<file path="config.mk">
export PLATFORM = ihp-sg13g2
export DESIGN_NAME = matrix_loader
export DESIGN_NICKNAME = d
export VERILOG_FILES = /design/src/rtl/matrix_loader.sv
export SDC_FILE = /design/constraint.sdc
export NUM_CORES = 1
export LEC_CHECK = 0
export BUFFER_PORTS_ARGS = -buffer_cell sg13g2_buf_4
export CORE_UTILIZATION = 56
export CTS_BUF_LIST = sg13g2_buf_4
export DETAILED_ROUTE_END_ITERATION = 12
export GPL_ROUTABILITY_DRIVEN = 0
export PLACE_DENSITY = 0.83
export RECOVER_POWER = 100
export SLEW_MARGIN = 25
export SYNTH_ARGS = -nofsm -noshare
export SYNTH_HDL_FRONTEND = slang
export SYNTH_SLANG_ARGS = --single-unit
</file>
<file path="constraint.sdc">
create_clock -name clk -period 1.2 [get_ports clk]
set_input_delay 0.24 -clock clk [delete_from_list [all_inputs] [get_ports clk]]
set_output_delay 0.24 -clock clk [all_outputs]
set_load 0.02 [all_outputs]
</file>
<file path="src/rtl/matrix_loader.sv">
// matrix_loader: writes an 8-bit valid/ready byte stream row-major into the
// 4096-word operand memories MEM_A and/or MEM_B, then pulses load_done.
module matrix_loader #(
    parameter int DATA_W  = 8,
    parameter int ADDR_W  = 12,
    parameter int N_WORDS = 4096
) (
    input  logic                clk,
    input  logic                rstn,
    input  logic                load_start,
    input  logic [1:0]          load_sel,
    input  logic                in_valid,
    input  logic [DATA_W-1:0]   in_data,
    output logic                in_ready,
    output logic [DATA_W-1:0]   mem_a_wdata,
    output logic [ADDR_W-3:0]   mem_a_addr_hi,
    output logic [1:0]          mem_a_addr_lo,
    output logic                mem_a_nwrt,
    output logic                mem_a_nce,
    output logic [DATA_W-1:0]   mem_b_wdata,
    output logic [ADDR_W-3:0]   mem_b_addr_hi,
    output logic [1:0]          mem_b_addr_lo,
    output logic                mem_b_nwrt,
    output logic                mem_b_nce,
    output logic                busy,
    output logic                load_done
);

    typedef enum logic [1:0] {
        IDLE   = 2'd0,
        LOAD_A = 2'd1,
        LOAD_B = 2'd2,
        FLUSH  = 2'd3
    } state_t;

    state_t              state;
    state_t              state_nxt;
    logic [ADDR_W-1:0]   word_cnt;
    logic [1:0]          sel_q;
    logic                hs;
    logic                last_word;
    logic                req_ok;

    assign hs        = in_valid & in_ready;
    assign last_word = (word_cnt == ADDR_W'(N_WORDS - 1));
    assign req_ok    = (state == IDLE) && load_start && (load_sel != 2'b00);
    assign busy      = (state != IDLE);

    // State register
    always_ff @(posedge clk) begin
        if (!rstn) state <= IDLE;
        else       state <= state_nxt;
    end

    // Next-state decode
    always_comb begin
        state_nxt = state;
        case (state)
            IDLE: begin
                if (load_start) begin
                    if (load_sel[0])      state_nxt = LOAD_A;
                    else if (load_sel[1]) state_nxt = LOAD_B;
                end
            end
            LOAD_A: begin
                if (hs && last_word) state_nxt = (sel_q == 2'b11) ? LOAD_B : FLUSH;
            end
            LOAD_B: begin
                if (hs && last_word) state_nxt = FLUSH;
            end
            FLUSH:   state_nxt = IDLE;
            default: state_nxt = IDLE;
        endcase
    end

    // Word counter and captured select; the end-of-matrix handshake clears the counter
    always_ff @(posedge clk) begin
        if (!rstn) begin
            word_cnt <= '0;
            sel_q    <= 2'b00;
        end else begin
            if (req_ok) begin
                sel_q    <= load_sel;
                word_cnt <= '0;
            end
            if (hs) word_cnt <= last_word ? '0 : word_cnt + 1'b1;
        end
    end

    // Registered handshake, completion and memory write strobes
    always_ff @(posedge clk) begin
        if (!rstn) begin
            in_ready      <= 1'b0;
            load_done     <= 1'b0;
            mem_a_nce     <= 1'b1;
            mem_a_nwrt    <= 1'b1;
            mem_a_wdata   <= '0;
            mem_a_addr_hi <= '0;
            mem_a_addr_lo <= '0;
            mem_b_nce     <= 1'b1;
            mem_b_nwrt    <= 1'b1;
            mem_b_wdata   <= '0;
            mem_b_addr_hi <= '0;
            mem_b_addr_lo <= '0;
        end else begin
            in_ready   <= (state_nxt == LOAD_A) || (state_nxt == LOAD_B);
            load_done  <= (state == FLUSH);
            mem_a_nce  <= ~(hs && (state == LOAD_A));
            mem_a_nwrt <= ~(hs && (state == LOAD_A));
            mem_b_nce  <= ~(hs && (state == LOAD_B));
            mem_b_nwrt <= ~(hs && (state == LOAD_B));
            if (hs && (state == LOAD_A)) begin
                mem_a_wdata   <= in_data;
                mem_a_addr_hi <= word_cnt[ADDR_W-1:2];
                mem_a_addr_lo <= word_cnt[1:0];
            end
            if (hs && (state == LOAD_B)) begin
                mem_b_wdata   <= in_data;
                mem_b_addr_hi <= word_cnt[ADDR_W-1:2];
                mem_b_addr_lo <= word_cnt[1:0];
            end
        end
    end

endmodule

</file>
<file path="ihp-sg13g2_excerpts/config.mk">
# Some lines of ihp-sg13g2/config.mk
# A value set with ?= is a default, which the design's own settings replace.
export DONT_USE_CELLS += \
sg13g2_lgcp_1 \
sg13g2_sighold \
sg13g2_slgcp_1 \
sg13g2_dfrbp_2
export CORE_MARGIN ?= 17.5
export PLACE_DENSITY ?= 0.65
export MIN_ROUTING_LAYER    ?= Metal2
export MAX_ROUTING_LAYER    ?= Metal5
</file>
<file path="ihp-sg13g2_excerpts/tech.lef">
# Some lines of ihp-sg13g2/lef/sg13g2_tech.lef
LAYER Metal2
  TYPE ROUTING ;
  DIRECTION VERTICAL ;
  PITCH 0.48 ;
  WIDTH 0.20 ;
END Metal2
LAYER Metal3
  TYPE ROUTING ;
  DIRECTION HORIZONTAL ;
  PITCH 0.42 ;
  WIDTH 0.20 ;
END Metal3
LAYER Metal4
  TYPE ROUTING ;
  DIRECTION VERTICAL ;
  PITCH 0.48 ;
  WIDTH 0.20 ;
END Metal4
LAYER Metal5
  TYPE ROUTING ;
  DIRECTION HORIZONTAL ;
  PITCH 0.42 ;
  WIDTH 0.20 ;
END Metal5
# Some lines of ihp-sg13g2/lef/sg13g2_stdcell.lef
SITE CoreSite
  CLASS CORE ;
  SIZE 0.48 BY 3.78 ;
END CoreSite
</file>
<file path="ihp-sg13g2_excerpts/setRC.tcl">
# Some lines of ihp-sg13g2/setRC.tcl
# Resistance in kohm and capacitance in pF, per um of wire. Final timing uses extracted values instead.
set_layer_rc -layer Metal2 -resistance 2.53519E-03 -capacitance 1.69121E-04
set_layer_rc -layer Metal3 -resistance 1.54329E-03 -capacitance 1.82832E-04
set_layer_rc -layer Metal4 -resistance 6.31424E-04 -capacitance 1.66454E-04
set_layer_rc -layer Metal5 -resistance 6.84051E-04 -capacitance 8.57431E-05
set_wire_rc -signal -resistance 2.07259E-03 -capacitance 1.73072E-04
set_wire_rc -clock -resistance 2.48603E-03 -capacitance 1.44812E-04
</file>
<file path="ihp-sg13g2_excerpts/cells.lib">
/* Excerpt of the cell library that the flow read, with its values unchanged. Cells: for some kinds
   of gate, the type with the most total area after synthesis of run 1. Some cells of the worst
   setup path after layout of run 1 are included. Some of that path's arcs have their delay table,
   with only the index points near the path's slews and loads. Where several tables fit an arc's
   edges, the slowest sets its delay; tables that set no delay on this path are left out. Further
   tables are examples, with their first few index points only. Everything else is left out. */
/* ihp-sg13g2/lib/sg13g2_stdcell_typ_1p20V_25C.lib */
library (sg13g2_stdcell_typ_1p20V_25C) {
  delay_model : table_lookup;
  capacitive_load_unit (1,pf);
  leakage_power_unit : "1pW";
  time_unit : "1ns";
  voltage_unit : "1V";
  nom_temperature : 25;
  nom_voltage : 1.2;
  operating_conditions (sg13g2_stdcell_typ_1p20V_25C) {
    process : 1;
    temperature : 25;
    voltage : 1.2;
  }
  power_lut_template (POWER_7x7ds1) {
    variable_1 : input_transition_time;
    variable_2 : total_output_net_capacitance;
  }
  lu_table_template (TIMING_DELAY_7x7ds1) {
    variable_1 : input_net_transition;
    variable_2 : total_output_net_capacitance;
  }
  power_lut_template (passive_POWER_7x1ds1) {
    variable_1 : input_transition_time;
  }
  cell (sg13g2_a21oi_1) {
    area : 9.072;
    cell_leakage_power : 114.477;
    pin (Y) {
      direction : "output";
      function : "!((A1*A2)+B1)";
      internal_power () {
        related_pin : "B1";
        rise_power (POWER_7x7ds1) {
          index_1 ("0.0186, 0.0966");
          index_2 ("0.001, 0.0234");
          values ( \
            "0.00220478, 0.00264468", \
            "0.00214634, 0.00240001" \
          );
        }
      }
    }
    pin (A1) {
      direction : "input";
      capacitance : 0.00301392;
    }
    pin (A2) {
      direction : "input";
      capacitance : 0.00304949;
    }
    pin (B1) {
      direction : "input";
      capacitance : 0.00287829;
    }
  }
  cell (sg13g2_buf_1) {
    area : 7.2576;
    cell_leakage_power : 110.317;
    pin (X) {
      direction : "output";
      function : "A";
      timing () {
        related_pin : "A";
        timing_sense : positive_unate;
        timing_type : combinational;
        cell_fall (TIMING_DELAY_7x7ds1) {
          index_1 ("0.0966, 0.174, 0.3294");
          index_2 ("0.001, 0.0234, 0.039");
          values ( \
            "0.0854813, 0.142136, 0.177085", \
            "0.105421, 0.163464, 0.198522", \
            "0.132725, 0.194589, 0.229552" \
          );
        }
      }
    }
    pin (A) {
      direction : "input";
      capacitance : 0.00226339;
    }
  }
  cell (sg13g2_dfrbpq_1) {
    area : 48.9888;
    cell_leakage_power : 510.516;
    pin (Q) {
      direction : "output";
      function : "IQ";
    }
    pin (CLK) {
      direction : "input";
      capacitance : 0.00276968;
      internal_power () {
        rise_power (passive_POWER_7x1ds1) {
          index_1 ("0.0186, 0.0966, 0.174");
          values ( \
            "0.0110468, 0.0106605, 0.0106869" \
          );
        }
      }
    }
    pin (D) {
      direction : "input";
      capacitance : 0.00141962;
    }
    pin (RESET_B) {
      direction : "input";
      capacitance : 0.00508666;
    }
    ff (IQ,IQN) {
      clear : "RESET_B'";
      clocked_on : "CLK";
      next_state : "D";
    }
  }
  cell (sg13g2_mux2_1) {
    area : 18.144;
    pin (X) {
      direction : "output";
      function : "(!S*A0)+(S*A1)";
      timing () {
        related_pin : "S";
        timing_sense : negative_unate;
        timing_type : combinational;
        when : "(A0 * !A1)";
        cell_fall (TIMING_DELAY_7x7ds1) {
          index_1 ("0.174, 0.3294, 0.6408");
          index_2 ("0.001, 0.0234");
          values ( \
            "0.193266, 0.259153", \
            "0.223782, 0.289763", \
            "0.268417, 0.334422" \
          );
        }
      }
    }
    pin (A0) {
      direction : "input";
      capacitance : 0.00278055;
    }
    pin (A1) {
      direction : "input";
      capacitance : 0.00288461;
    }
    pin (S) {
      direction : "input";
      capacitance : 0.00505031;
    }
  }
  cell (sg13g2_nand2_1) {
    area : 7.2576;
    cell_leakage_power : 81.2456;
    pin (Y) {
      direction : "output";
      function : "!(A*B)";
    }
    pin (A) {
      direction : "input";
      capacitance : 0.00288593;
    }
    pin (B) {
      direction : "input";
      capacitance : 0.00297812;
    }
  }
  cell (sg13g2_nand4_1) {
    area : 10.8864;
    pin (Y) {
      direction : "output";
      function : "!(A*B*C*D)";
      timing () {
        related_pin : "C";
        timing_sense : negative_unate;
        timing_type : combinational;
        cell_fall (TIMING_DELAY_7x7ds1) {
          index_1 ("0.0186, 0.0966");
          index_2 ("0.001, 0.0234, 0.039");
          values ( \
            "0.0791897, 0.257114, 0.379621", \
            "0.10484, 0.287102, 0.410026" \
          );
        }
      }
    }
    pin (A) {
      direction : "input";
      capacitance : 0.00287103;
    }
    pin (B) {
      direction : "input";
      capacitance : 0.00301034;
    }
    pin (C) {
      direction : "input";
      capacitance : 0.00302907;
    }
    pin (D) {
      direction : "input";
      capacitance : 0.00299934;
    }
  }
  cell (sg13g2_o21ai_1) {
    area : 9.072;
    cell_leakage_power : 126.64;
    pin (Y) {
      direction : "output";
      function : "!((A1+A2)*B1)";
      timing () {
        related_pin : "B1";
        timing_sense : negative_unate;
        timing_type : combinational;
        when : "(!A1 * A2)";
        cell_rise (TIMING_DELAY_7x7ds1) {
          index_1 ("0.0186, 0.0966");
          index_2 ("0.001, 0.0234");
          values ( \
            "0.0262113, 0.103863", \
            "0.049992, 0.147256" \
          );
        }
      }
    }
    pin (A1) {
      direction : "input";
      capacitance : 0.00337155;
    }
    pin (A2) {
      direction : "input";
      capacitance : 0.0033406;
    }
    pin (B1) {
      direction : "input";
      capacitance : 0.00320963;
    }
  }
}
</file>
After elaboration in Yosys (flattened, before gate mapping)

Cells that the tools add are included.

Register bits after elaboration: 60
Bits of input ports: 14
Output and inout port bits: 47
Logic and storage cells: 44

Add/subtract/negate cells: 1
Eq/ne operators: 7
Mux-type cells: 10
Bitwise logic cells: 3
Reduce and logical (&&, ||, !) cells: 10

Operator list:

| cell                    | number |
|---|---|
| $mux W12                | 3 |
| $add A12 B1 Y12 const B | 1 |
| $eq A12 B12 Y1 const B  | 1 |
| $mux W2                 | 5 |
| $eq A2 B2 Y1 const B    | 4 |
| $pmux W2 S4             | 1 |
| $reduce_bool A2 Y1      | 3 |
| $logic_and A1 B1 Y1     | 5 |
| $eq A2 B1 Y1 const B    | 2 |
| $logic_not A2 Y1        | 1 |
| $not A1 Y1              | 2 |
| $and A1 B1 Y1           | 1 |
| $logic_or A1 B1 Y1      | 1 |
| $mux W1                 | 1 |

Logic depth before layout (Yosys ltp)

Gate-level depths: netlist of run 1.

Word-level depth: 6
Mapped depth: 6
Depth with buffers taken out: 5

Worst setup path before layout of run 1

OpenSTA, ideal clock, no wires.

Kind: reg-to-reg
Start point: reg word_cnt[1]
End point: reg word_cnt[9]
Data arrival time: 0.982 ns
Data required time: 1.062 ns
Path slack: 0.080 ns
Cell stages (with the launch flop): 7
Path buffers: 1
Clock period less this slack: 1.120 ns
Cell sequence: dfrbpq_1 -> buf_8 -> and4_1 -> nand4_1 -> nor2_1 -> nand2_1 -> a221oi_1

Longest elaborated chain between the ends: 3
Elaborated cells between the ends (all ways): 4
Classes of those cells: add/sub (1); eq/ne (1); mux (2)

Ends and longest elaborated chain:

| item                                                     | line   | RTL |
|---|---|---|
| from (decl)                                              | 38     | `logic [ADDR_W-1:0] word_cnt;` |
| from (signal assigned)                                   | 86     | `if (hs) word_cnt <= last_word ? '0 : word_cnt + 1'b1;` |
| $add A12 B1 Y12 / $eq A12 B12 Y1 (equally long branches) | 86, 45 |  |
| $mux W12 * (2 in series)                                 | 86     |  |

Every way passes the cells marked *; elsewhere a longest branch is shown, timed or not.
A chain may end at the register's enable or synchronous reset.

Final worst setup path of run 1

Start point: reg word_cnt[9]
End point: reg in_ready

Longest elaborated chain between the ends: 6
Elaborated cells between the ends (all ways): 8
Classes of those cells: eq/ne (3); mux (3); reduce/logical (2)

Ends and longest elaborated chain:

| item                                                | line   | RTL |
|---|---|---|
| $eq A12 B12 Y1 *                                    | 45     | `assign last_word = (word_cnt == ADDR_W'(N_WORDS - 1));` |
| $logic_and A1 B1 Y1 *                               | 66, 69 |  |
| $mux W2 (on tied branches)                          | 69, 66 |  |
| $pmux W2 S4 *                                       | 58     | `case (state)` |
| $eq A2 B1 Y1 / $eq A2 B2 Y1 (equally long branches) | 106    | `in_ready <= (state_nxt == LOAD_A) \|\| (state_nxt == LOAD_B);` |
| $logic_or A1 B1 Y1 *                                | 106    |  |
| to (signal assigned)                                | 106    |  |
| to (decl)                                           | 14     | `output logic in_ready,` |

Marks and branches as above.

Cells and area after synthesis of run 1, for the excerpt's cell types

Instances and area:

| cell type        | number | total area (µm²) |
|---|---|---|
| dfrbpq_1         | 60     | 2,939.3 |
| a21oi_1          | 57     | 517.1 |
| nand2_1          | 48     | 348.4 |
| o21ai_1          | 32     | 290.3 |
| buf_1            | 20     | 145.2 |
| nand4_1          | 4      | 43.5 |
| mux2_1           | 1      | 18.1 |
| other types (18) | 79     | 738.5 |
| total            | 301    | 5,040.4 |

Worst setup path after layout of run 1, arc by arc

Extracted parasitics: loads include the wires, and delays are computed at the effective capacitance, not at the whole load.

Kind: reg-to-reg
Launch clock arrival: 0.2764 ns

Arc by arc:

| cell type | pins   | edge in and out | input wire delay (ns) | slew at the input (ns) | load capacitance (pF) | arc delay (ns) |
|---|---|---|---|---|---|---|
| dfrbpq_1  | CLK->Q | rise->rise      | 0.0000                | 0.0413                 | 0.0083                | 0.1885 |
| nand4_1   | C->Y   | rise->fall      | 0.0001                | 0.0436                 | 0.0113                | 0.1698 |
| buf_1     | A->X   | fall->fall      | 0.0002                | 0.1550                 | 0.0085                | 0.1198 |
| nor4_2    | C->Y   | fall->rise      | 0.0001                | 0.0390                 | 0.0123                | 0.1658 |
| a21oi_1   | A2->Y  | rise->fall      | 0.0002                | 0.1675                 | 0.0047                | 0.1090 |
| o21ai_1   | B1->Y  | fall->rise      | 0.0000                | 0.0653                 | 0.0188                | 0.1111 |
| mux2_1    | S->X   | rise->fall      | 0.0005                | 0.2153                 | 0.0019                | 0.2041 |

Data arrival time: 1.3456 ns
Data required time: 1.3580 ns
Path slack: 0.0124 ns

==> summary.txt, run 1 <==
CTS
  • Clock Latency Late Sink: 0.28 ns
  • Max Buffers Root-to-Sink: 2
  • Clock Sinks: 60
  • Htree depth: 4
  • Inserted Clock Buffers: 17
  • Hold Buf Count CTS: 0
  • CTS clock-pin slew for the worst setup and hold paths: 0.04 ns
  • TritonCTS clock tree: built
  • Clock Tree Root: buf_4

Global routing
  • Initial antenna violation count: 0
  • Vias in the first global route: 2530
  • Largest net degree at the start of global routing: 17
  • First-pass GRT wire length: 16400 µm
  • GRT Overall Usage: 0.0870
  • Grt ovf: 0

Floorplan
  • DIE AREA: 0.0169 mm²
  • I/O pin cnt: 61
  • Initial cell density of the core: 0.588
  • Tap cells: 0
  • Die X: 130 µm
  • DIE HEIGHT: 130 µm
  • Core Footprint: 0.00858 mm²
  • Row cnt: 24

Synthesis
  • Yosys reg bits: 60
  • Mapped Area: 0.00504 mm²
  • Netlist cell types: 25
  • Synth Warn #: 1
  • Mapped Cells: 301
  • Syn avg cell area: 16.7 µm²
  • Sequential share of the synthesized area: 0.583

Timing
  • Setup violators final: 0
  • Max Fclk: 842 MHz
  • Least-Margin Pin Slew: 0.215 ns
  • Hold violation total from the final report: 0
  • Worst hold slack: 0.141 ns
  • Max-fanout violation count: 1
  • Final Critical Period: 1.19 ns
  • RSZ-0062 raised after global routing: true
  • Worst Clk Skew: 0.00600 ns
  • Rel. slew slack: 0.914
  • Period utilization: 0.990
  • Final worst setup slack: 0.0124 ns
  • Pins Over Slew Limit: 0

Worst setup path
  • Worst r2r dst: in_ready
  • CP startpoint kind: register
  • Crit. End Element: register
  • Worst path arrival time: 1.35 ns
  • Critical-path maximum fanout: 2
  • Worst EP required: 1.36 ns
  • Critical R2R Launch: word_cnt[9]
  • R2R setup slack: 0.01 ns
  • Reg2reg path depth: 6
  • CP Class: register to register

Drt
  • Avg Vias per Cell: 5.31
  • Post-route ant nets: 0
  • DR WL Metal3: 4230 µm
  • Avg WL per Cell: 20.9 µm
  • 1st-iter DRT viols: 159
  • First drt pass iteration count: 4
  • Routed wire length: 9790 µm
  • Metal4 routed WL: 333 µm
  • Wl on Metal2: 5230 µm
  • DR DRC count: 0
  • Via count: 2490

Cells and area
  • # diodes: 0
  • Area of the multi-input gates: 0.00187 mm²
  • Share of cells above drive strength 1: 0.100
  • Synth-to-layout area growth: 28.9%
  • Fin util: 0.758
  • Commonest non-fill, non-tap cells in the layout: buf_1, tiehi, dfrbpq_1
  • FF+latch area: 0.00294 mm²
  • Fillers: 421
  • Fin nets: 481
  • Most common cell after layout, fill and taps aside: buf_1
  • Fin cells: 469

Power and ir drop
  • Sw Ratio: 0.151
  • Static leakage power: 0.154 µW
  • Comb pwr share: 0.051
  • Pwr dens: 601 mW/mm²
  • Sequential share of power: 0.698
  • Total power draw: 3900 µW
  • Net switching power: 589 µW
  • Power share of the clock group: 0.251
  • P_int: 3310 µW
  • Worst vdd ir: 0.00590 V

Placement
  • Pre-CTS WS: -0.0317 ns
  • Input/output buffers: 60
  • Number of instances in the placed design: 446
  • DP Wirelength: 7830 µm

Min path
  • Worst hold start: in_data[5]
  • Hold path depth: 3
  • Hold endpoint: mem_b_wdata[5]
  • Hold WC Path Type: input pin to register

Run status
  • Failing checks: fanout limit
  • Status: finished with violations

Job
  • MaxCap Viol Count: 0
cell type report:
type / instances / share of cell area
Tie cell: 60 / 0.0670
Clock inverter: 4 / 0.00335
Multi-Input combinational cell: 209 / 0.287
Inverter: 8 / 0.00670
Clock buffer: 17 / 0.0380
Timing Repair Buffer: 111 / 0.145
Sequential cell: 60 / 0.453
through the flow:
stage | TNS [ns] | instance area [µm²]
floorplan | 0 | 5470
global placement | 0 | 6520
detailed placement | -0.137 | 6520
CTS | 0 | 6800
global route | -0.0416 | 6500
finish | 0 | 6500
registers in the layout, summed over array words and instances, names as in the netlist:
name and count:
mem_b_wdata 8, mem_b_addr_lo 2, word_cnt 12, mem_a_addr_hi 10, mem_a_nce 1, state 2, in_ready 1, mem_b_nce 1
sel_q 2, mem_a_addr_lo 2, load_done 1, mem_a_wdata 8, mem_b_addr_hi 10
cell usage after synthesis:
cell type  instances  share of area
mux2_1             1         0.0036
nor2_2             1         0.0022
and3_1             2         0.0050
nand2_1           48          0.069
nor2b_1            2         0.0036
and2_1             5         0.0090
nand2b_1          23          0.041
and4_1             2         0.0058
o21ai_1           32          0.058
buf_1             20          0.029
nand3_1            5         0.0090
inv_1              8         0.0086
buf_2              1         0.0018
nor2_1            15          0.022
nor3_1             4         0.0072
a21oi_1           57           0.10
buf_8              2         0.0094
a221oi_1           2         0.0058
tiehi              1         0.0014
nand4_1            4         0.0086
nor3_2             1         0.0032
nor4_1             1         0.0022
nand3b_1           3         0.0076
or2_1              1         0.0018
dfrbpq_1          60           0.58
power by group through the flow:
stage / combinational (µW) / sequential [µW] / clock, µW
finish: 200 / 2720 / 978
global route: 224 / 2720 / 1100
CTS: 197 / 2720 / 1010
detailed placement: 196 / 2760 / 0
global placement: 192 / 2750 / 0
floorplan: 114 / 2760 / 0
worst max-delay path by stage:
stage	end	from	cells past startpoint
finish	in_ready	word_cnt[9]	6
global route	in_ready	word_cnt[7]	6
CTS	in_ready	word_cnt[1]	6
detailed placement	mem_b_wdata[6]	in_valid	7
global placement	mem_b_wdata[0]	in_valid	7
floorplan	word_cnt[9]	word_cnt[1]	6
routing by layer:
metal / GRT usage / share of wire / vias to the layer above
Metal5: 0 / 0 / -
Metal3: 0.131 / 0.43 / 72
Metal4: 0.00110 / 0.034 / 0
Metal1: - / - / 1343
Metal2: 0.228 / 0.53 / 1075
kinds of logic after synthesis:
| kind of cell | synth area share |
|---|---|
| AO/OA/AOI/OAI | 0.166 |
| buffers and inverters | 0.0486 |
| flip-flops | 0.583 |
| multiplexers | 0.00360 |
| other | 0.00144 |
| AND/OR/NAND/NOR | 0.197 |
critical path, cell delays in order, from the launching register on:
cell,delay (ns)
dfrbpq_1,0.19
nand4_1,0.17
buf_1,0.12
nor4_2,0.17
a21oi_1,0.11
o21ai_1,0.11
mux2_1,0.20
repair_timing:
action                                  in CTS  in global routing
setup buffers                                0                  2
gates resized for setup                      1                  5
endpoints found under the setup margin       1                 29
pin swaps                                    1                  2
Note: power is estimated with default switching activity, not from simulation.
==> inputs of run 2 (changes only) <==
ABC_AREA = 1   (was not set)
CORE_UTILIZATION = 55   (was 56)
CTS_BUF_LIST = sg13g2_buf_4 sg13g2_buf_8   (was sg13g2_buf_4)
==> summary.txt, run 2 <==
Synthesis
  • Netlist cell types: 20 (-20%)
  • Area share of the largest cell type after synthesis: 0.623 (+0.0402)
  • Top_reg_cell synth: dfrbpq_1
  • Mapped Cells: 269 (-11%)
  • Sequential share of the synthesized area: 0.623 (+0.0402)
  • Synth Warn #: 1 (unchanged)
  • Mapped Area: 0.00472 mm² (-6.4%)
  • Count leader, synth: dfrbpq_1
  • Cell taking the most area after synthesis: dfrbpq_1
  • Commonest cells in the netlist: dfrbpq_1, a21oi_1, o21ai_1, inv_1
  • Yosys reg bits: 60 (unchanged)
  • Top post-synthesis cells by area: dfrbpq_1, a21oi_1, o21ai_1
  • Syn avg cell area: 17.5 µm² (+4.7%)

Worst setup path
  • CP Class: register to register
  • Crit. End Element: register
  • Worst r2r dst: word_cnt[11]
  • Worst EP required: 1.41 ns (+0.05 ns)
  • Worst path max stage delay: 0.20 ns (about the same)
  • Critical R2R Launch: word_cnt[0]
  • Slowest stage cell, crit path: dfrbpq_2
  • Critical-path maximum fanout: 4 (+2)
  • Worst path arrival time: 1.44 ns (+0.09 ns)
  • Cell seen most often among critical-path stages: nor3_2
  • Sequence of cells on the critical path: nand2_2 -> nor3_2 -> nand4_1 -> nor3_2 -> nand3_1 -> buf_2 -> o21ai_1 -> a21oi_2
  • CP startpoint kind: register
  • Reg2reg path depth: 8 (+2)
  • R2R setup slack: -0.03 ns (-0.04 ns)

Timing
  • Setup violators final: 2 (+2)
  • Worst Clk Skew: 0.00397 ns (-0.00203 ns)
  • Final Critical Period: 1.23 ns (+0.0438 ns)
  • Final worst setup slack: -0.0314 ns (-0.0438 ns)
  • Period utilization: 1.03 (+0.0365)
  • Max Fclk: 812 MHz (-3.6%)
  • RSZ-0062 raised after global routing: true
  • Hold violation total from the final report: 0 (unchanged)
  • Rel. slew slack: 0.924 (+0.0100)
  • Pins Over Slew Limit: 0 (unchanged)
  • Least-Margin Pin Slew: 0.190 ns (-0.0252 ns)
  • Max-fanout violation count: 1 (unchanged)

CTS
  • Clock Sinks: 60 (unchanged)
  • Clock Tree Root: buf_4
  • CTS clock-pin slew for the worst setup and hold paths: 0.03 ns (about the same)
  • Hold Buf Count CTS: 0 (unchanged)
  • Htree depth: 4 (unchanged)
  • Clock Latency Late Sink: 0.33 ns (+0.05 ns)
  • Max Buffers Root-to-Sink: 2 (unchanged)
  • TritonCTS clock tree: built
  • Inserted Clock Buffers: 17 (unchanged)

Global routing
  • Vias in the first global route: 2355 (-6.9%)
  • GRT Overall Usage: 0.0849 (-0.00202)
  • Initial antenna violation count: 0 (unchanged)
  • Largest net degree at the start of global routing: 17 (unchanged)
  • First-pass GRT wire length: 15000 µm (-8.3%)
  • Grt ovf: 0 (unchanged)

Cells and area
  • Biggest register: word_cnt
  • # diodes: 0 (unchanged)
  • Fillers: 364 (-14%)
  • Max reg flops: 12 (unchanged)
  • Most common cell after layout, fill and taps aside: buf_1
  • Fin nets: 446 (-7.3%)
  • Commonest non-fill, non-tap cells in the layout: buf_1, tiehi, dfrbpq_1
  • Share of cells above drive strength 1: 0.117 (+0.0166)
  • Fin util: 0.762 (+0.00411)
  • Top flop regs: word_cnt (12), mem_a_addr_hi (10), mem_b_addr_hi (10)
  • Synth-to-layout area growth: 35.1%

Drt
  • 1st-iter DRT viols: 145 (-8.8%)
  • Routed wire length: 9430 µm (-3.8%)
  • Via count: 2354 (-5.5%)
  • DR DRC count: 0 (unchanged)
  • First drt pass iteration count: 4 (unchanged)
  • Post-route ant nets: 0 (unchanged)
  • Avg WL per Cell: 21.2 µm (+1.4%)
  • Avg Vias per Cell: 5.29 (-0.36%)

Power and ir drop
  • Worst vdd ir: 0.00570 V (-3.4%)
  • Static leakage power: 0.161 µW (+4.2%)
  • Pwr dens: 720 mW/mm² (+20%)
  • Total power draw: 4580 µW (+17%)

Placement
  • DP Wirelength: 7100 µm (-9.3%)
  • Input/output buffers: 60 (unchanged)

Run status
  • Status: finished with violations
  • Failing checks: fanout limit, setup timing

Floorplan
  • Initial cell density of the core: 0.564 (-0.0235)
  • DIE HEIGHT: 128 µm (-1.8%)
  • I/O pin cnt: 61 (unchanged)
  • Die X: 128 µm (-1.8%)
  • Row cnt: 24 (unchanged)
  • DIE AREA: 0.0163 mm² (-3.5%)
  • Core Footprint: 0.00836 mm² (-2.5%)
  • Tap cells: 0 (unchanged)

Min path
  • Worst hold start: rstn
  • Hold endpoint: word_cnt[9]
  • Hold path depth: 3 (unchanged)
  • Hold WC Path Type: input pin to register

Job
  • MaxCap Viol Count: 0 (unchanged)
## run 2: cell count changes after synthesis, sizes merged, moves of 9 or more
cell / delta
inv: +26
a22oi: +9
o21ai: +12
nand2: -30
nand2b: -22
## run 2: metrics by stage
step | worst slack [ns] | cell area, µm² | cells | hold WS (ns) | setup TNS [ns]
floorplan | -0.000265 | 5150 | 328 | 0.278 | -0.000265
global route | -0.0915 | 6370 | 445 | 0.0634 | -0.530
global placement | 0.0493 | 6230 | 409 | 0.289 | 0
finish | -0.0314 | 6370 | 445 | 0.0888 | -0.0456
CTS | 0.00256 | 6720 | 442 | 0.0700 | 0
detailed placement | -0.0186 | 6230 | 409 | 0.300 | -0.0198
## run 2: repair_timing
action / 4_1_cts / 5_1_grt
gates resized for setup: 2 / 6
setup buffers: 1 / 4
pin swaps: 2 / 3
endpoints found under the setup margin: 2 / 11
## run 2: report_power, final
group / switching (µW) / total (µW) / internal, µW
clock: 600 / 1640 / 1040
combinational: 126 / 189 / 63.3
sequential: 12.1 / 2750 / 2740
## run 2: worst max-delay path by stage
stage | start | end | slack, ns | cells past startpoint
after global routing | word_cnt[0] | word_cnt[11] | -0.09 | 8
after CTS | word_cnt[0] | word_cnt[11] | 0.003 | 8
after detailed placement | word_cnt[1] | word_cnt[11] | -0.02 | 8
after floorplan | word_cnt[1] | in_ready | -0.0003 | 9
final | word_cnt[0] | word_cnt[11] | -0.03 | 8
after global placement | word_cnt[1] | word_cnt[11] | 0.05 | 8
## run 2: area by class of cell
type / count / area, µm² / share of cell area
clock buffer: 17 / 392 / 0.0615
timing repair buffer: 102 / 847 / 0.133
multi-input combinational: 157 / 1480 / 0.233
clock inverter: 15 / 81.6 / 0.0128
inverter: 34 / 185 / 0.0291
sequential: 60 / 2940 / 0.462
tie: 60 / 435 / 0.0684
## run 2: kinds of logic after synthesis
logic type,Yosys count,synth area share
flip-flops,60,0.623
AND/OR/NAND/NOR,50,0.0962
other,1,0.00154
AO/OA/AOI/OAI,107,0.213
buffers and inverters,51,0.0654
## run 2: worst max-delay path, delay by kind of cell (launching register included)
kind,cells,cell delay (ns)
buf+inv,1,0.12
compound gates,2,0.19
flops,1,0.20
simple gates,5,0.60
## run 2: routing by layer
| metal | up-vias | wire [µm] | GRT usage |
|---|---|---|---|
| Metal2 | 1056 | 5160 | 0.225 |
| Metal5 | - | 0 | 0 |
| Metal1 | 1252 | - | - |
| Metal3 | 46 | 4000 | 0.126 |
| Metal4 | 0 | 269 | 0 |
==> inputs of run 3 (changes only) <==
CAP_MARGIN = 20   (was not set)
CORE_UTILIZATION = 59   (was 55)
PLACE_DENSITY = 0.88   (was 0.83)
clock period = 1.5 ns   (was 1.2 ns; I/O delays follow)
==> summary.txt, run 3 (synthesis results as in run 2) <==
Run status
  • Status: finished with violations
  • Failing checks: fanout limit

Drt
  • DR DRC count: 0 (unchanged)
  • 1st-iter DRT viols: 245 (+69%)
  • First drt pass iteration count: 4 (unchanged)
  • Via count: 2375 (+0.89%)
  • DR WL Metal3: 3980 µm (-0.55%)
  • Post-route ant nets: 0 (unchanged)
  • Avg Vias per Cell: 5.59 (+5.6%)
  • Top layer reached by signal wires: Metal4
  • Metal4 routed WL: 311 µm (+16%)
  • Avg WL per Cell: 23.1 µm (+8.9%)
  • Routed wire length: 9810 µm (+4.0%)
  • Wl on Metal2: 5520 µm (+7.0%)

Floorplan
  • Tap cells: 0 (unchanged)
  • Die X: 124 µm (-2.5%)
  • DIE HEIGHT: 124 µm (-2.5%)
  • Initial cell density of the core: 0.611 (+0.0468)
  • Row cnt: 23 (-4.2%)
  • DIE AREA: 0.0155 mm² (-4.9%)
  • Core Footprint: 0.00772 mm² (-7.7%)
  • I/O pin cnt: 61 (unchanged)

Cells and area
  • Synth-to-layout area growth: 31.7%
  • Commonest non-fill, non-tap cells in the layout: buf_1, dfrbpq_1, tiehi
  • Fin cells: 425 (-4.5%)
  • Max reg flops: 12 (unchanged)
  • Fin util: 0.805 (+0.0430)
  • Share of cells above drive strength 1: 0.0941 (-0.0227)
  • Biggest register: word_cnt
  • # diodes: 0 (unchanged)
  • Fin nets: 437 (-2.0%)
  • Top flop regs: word_cnt (12), mem_a_addr_hi (10), mem_b_addr_hi (10)
  • Most common cell after layout, fill and taps aside: buf_1

Timing
  • Final worst setup slack: 0.113 ns (+0.145 ns)
  • Worst Clk Skew: 0.00344 ns (-0.000525 ns)
  • Max-fanout violation count: 1 (unchanged)
  • Worst hold slack: 0.153 ns (+0.0644 ns)
  • Final Critical Period: 1.39 ns (+0.155 ns)
  • Setup violators final: 0 (-2)
  • Least-Margin Pin Slew: 0.235 ns (+0.0447 ns)
  • Pins Over Slew Limit: 0 (unchanged)
  • Hold violation total from the final report: 0 (unchanged)
  • Max Fclk: 721 MHz (-11%)
  • Period utilization: 0.925 (-0.102)
  • Rel. slew slack: 0.906 (-0.0178)

CTS
  • Post-CTS setup buffers: 0 (-1)
  • Htree depth: 4 (unchanged)
  • CTS clock-pin slew for the worst setup and hold paths: 0.03 ns (about the same)
  • Max Buffers Root-to-Sink: 2 (unchanged)
  • Clock Sinks: 60 (unchanged)
  • Clock Tree Root: buf_4
  • Inserted Clock Buffers: 17 (unchanged)
  • Clock Latency Late Sink: 0.33 ns (about the same)
  • TritonCTS clock tree: built
  • Hold Buf Count CTS: 0 (unchanged)
  • Post-CTS Resized: 0 (-2)

Global routing
  • Grt ovf: 0 (unchanged)
  • GRT Overall Usage: 0.0927 (+0.00776)
  • Largest net degree at the start of global routing: 17 (unchanged)
  • First-pass GRT wire length: 15700 µm (+4.8%)
  • Vias in the first global route: 2373 (+0.76%)
  • Initial antenna violation count: 0 (unchanged)

Min path
  • Hold WC Path Type: input pin to register
  • Worst hold start: rstn
  • Hold path depth: 3 (unchanged)
  • Hold endpoint: mem_b_addr_hi[7]

Power and ir drop
  • Static leakage power: 0.135 µW (-16%)
  • Worst vdd ir: 0.00403 V (-29%)
  • Total power draw: 3610 µW (-21%)
  • Pwr dens: 580 mW/mm² (-19%)

Worst setup path
  • CP startpoint kind: register
  • R2R setup slack: 0.11 ns (+0.14 ns)
  • Crit. End Element: register
  • Crit path from: word_cnt[0]
  • Worst r2r dst: in_ready
  • Reg2reg path depth: 9 (+1)
  • Worst path arrival time: 1.60 ns (+0.16 ns)
  • Critical R2R Launch: word_cnt[0]
  • CP Class: register to register
  • Worst EP required: 1.71 ns (+0.30 ns)
  • Critical-path maximum fanout: 5 (+1)

Job
  • MaxCap Viol Count: 0 (unchanged)

Placement
  • DP Wirelength: 7600 µm (+7.0%)
  • Input/output buffers: 60 (unchanged)
  • Pre-CTS WS: 0.0853 ns (+0.104 ns)
  • Number of instances in the placed design: 398 (-2.7%)
==> run 3: cell count changes in the layout (fill, tap and decap cells not counted), sizes merged <==
cell / before / now
buf: 119 / 110
inv: 49 / 38
==> run 3: metrics by stage <==
step                instance area, µm²  setup TNS [ns]
global placement                  6120               0
detailed placement                6120               0
CTS                               6540               0
global route                      6210         -0.0139
finish                            6210               0
floorplan                         5140               0
==> run 3: worst max path at each step <==
stage | end | slack (ns) | depth (start not counted)
final | in_ready | 0.11 | 9
after global routing | in_ready | -0.01 | 9
after CTS | in_ready | 0.06 | 8
after detailed placement | in_ready | 0.09 | 8
after global placement | in_ready | 0.13 | 9
after floorplan | mem_a_addr_hi[7] | 0.29 | 7
==> run 3: power by group <==
| group | switching, µW | internal (µW) | total (µW) |
|---|---|---|---|
| logic | 101 | 45.4 | 146 |
| registers | 9.62 | 2190 | 2200 |
| clock network | 448 | 810 | 1260 |
| total | 558 | 3050 | 3610 |
==> run 3: critical path: stages, from the launching register on <==
cell,delay [ns]
dfrbpq_1,0.22
nand3_1,0.14
nor3_2,0.14
nand4_1,0.14
buf_2,0.12
nor3_2,0.14
nand3_1,0.17
a21oi_2,0.10
nand3_1,0.08
nand2_1,0.04
==> run 3: layer usage <==
metal	up-vias	track usage
Metal1	1224	-
Metal2	1081	0.255
Metal3	70	0.132
Metal4	0	0
Metal5	-	0
==> run 3: area by class of cell <==
type                       count  area (µm²)
multi-input combinational    157        1460
timing repair buffer          93         782
sequential                    60        2940
tie                           60         435
clock inverter                 4        21.8
clock buffer                  17         392
inverter                      34         185
fill                         305        1510
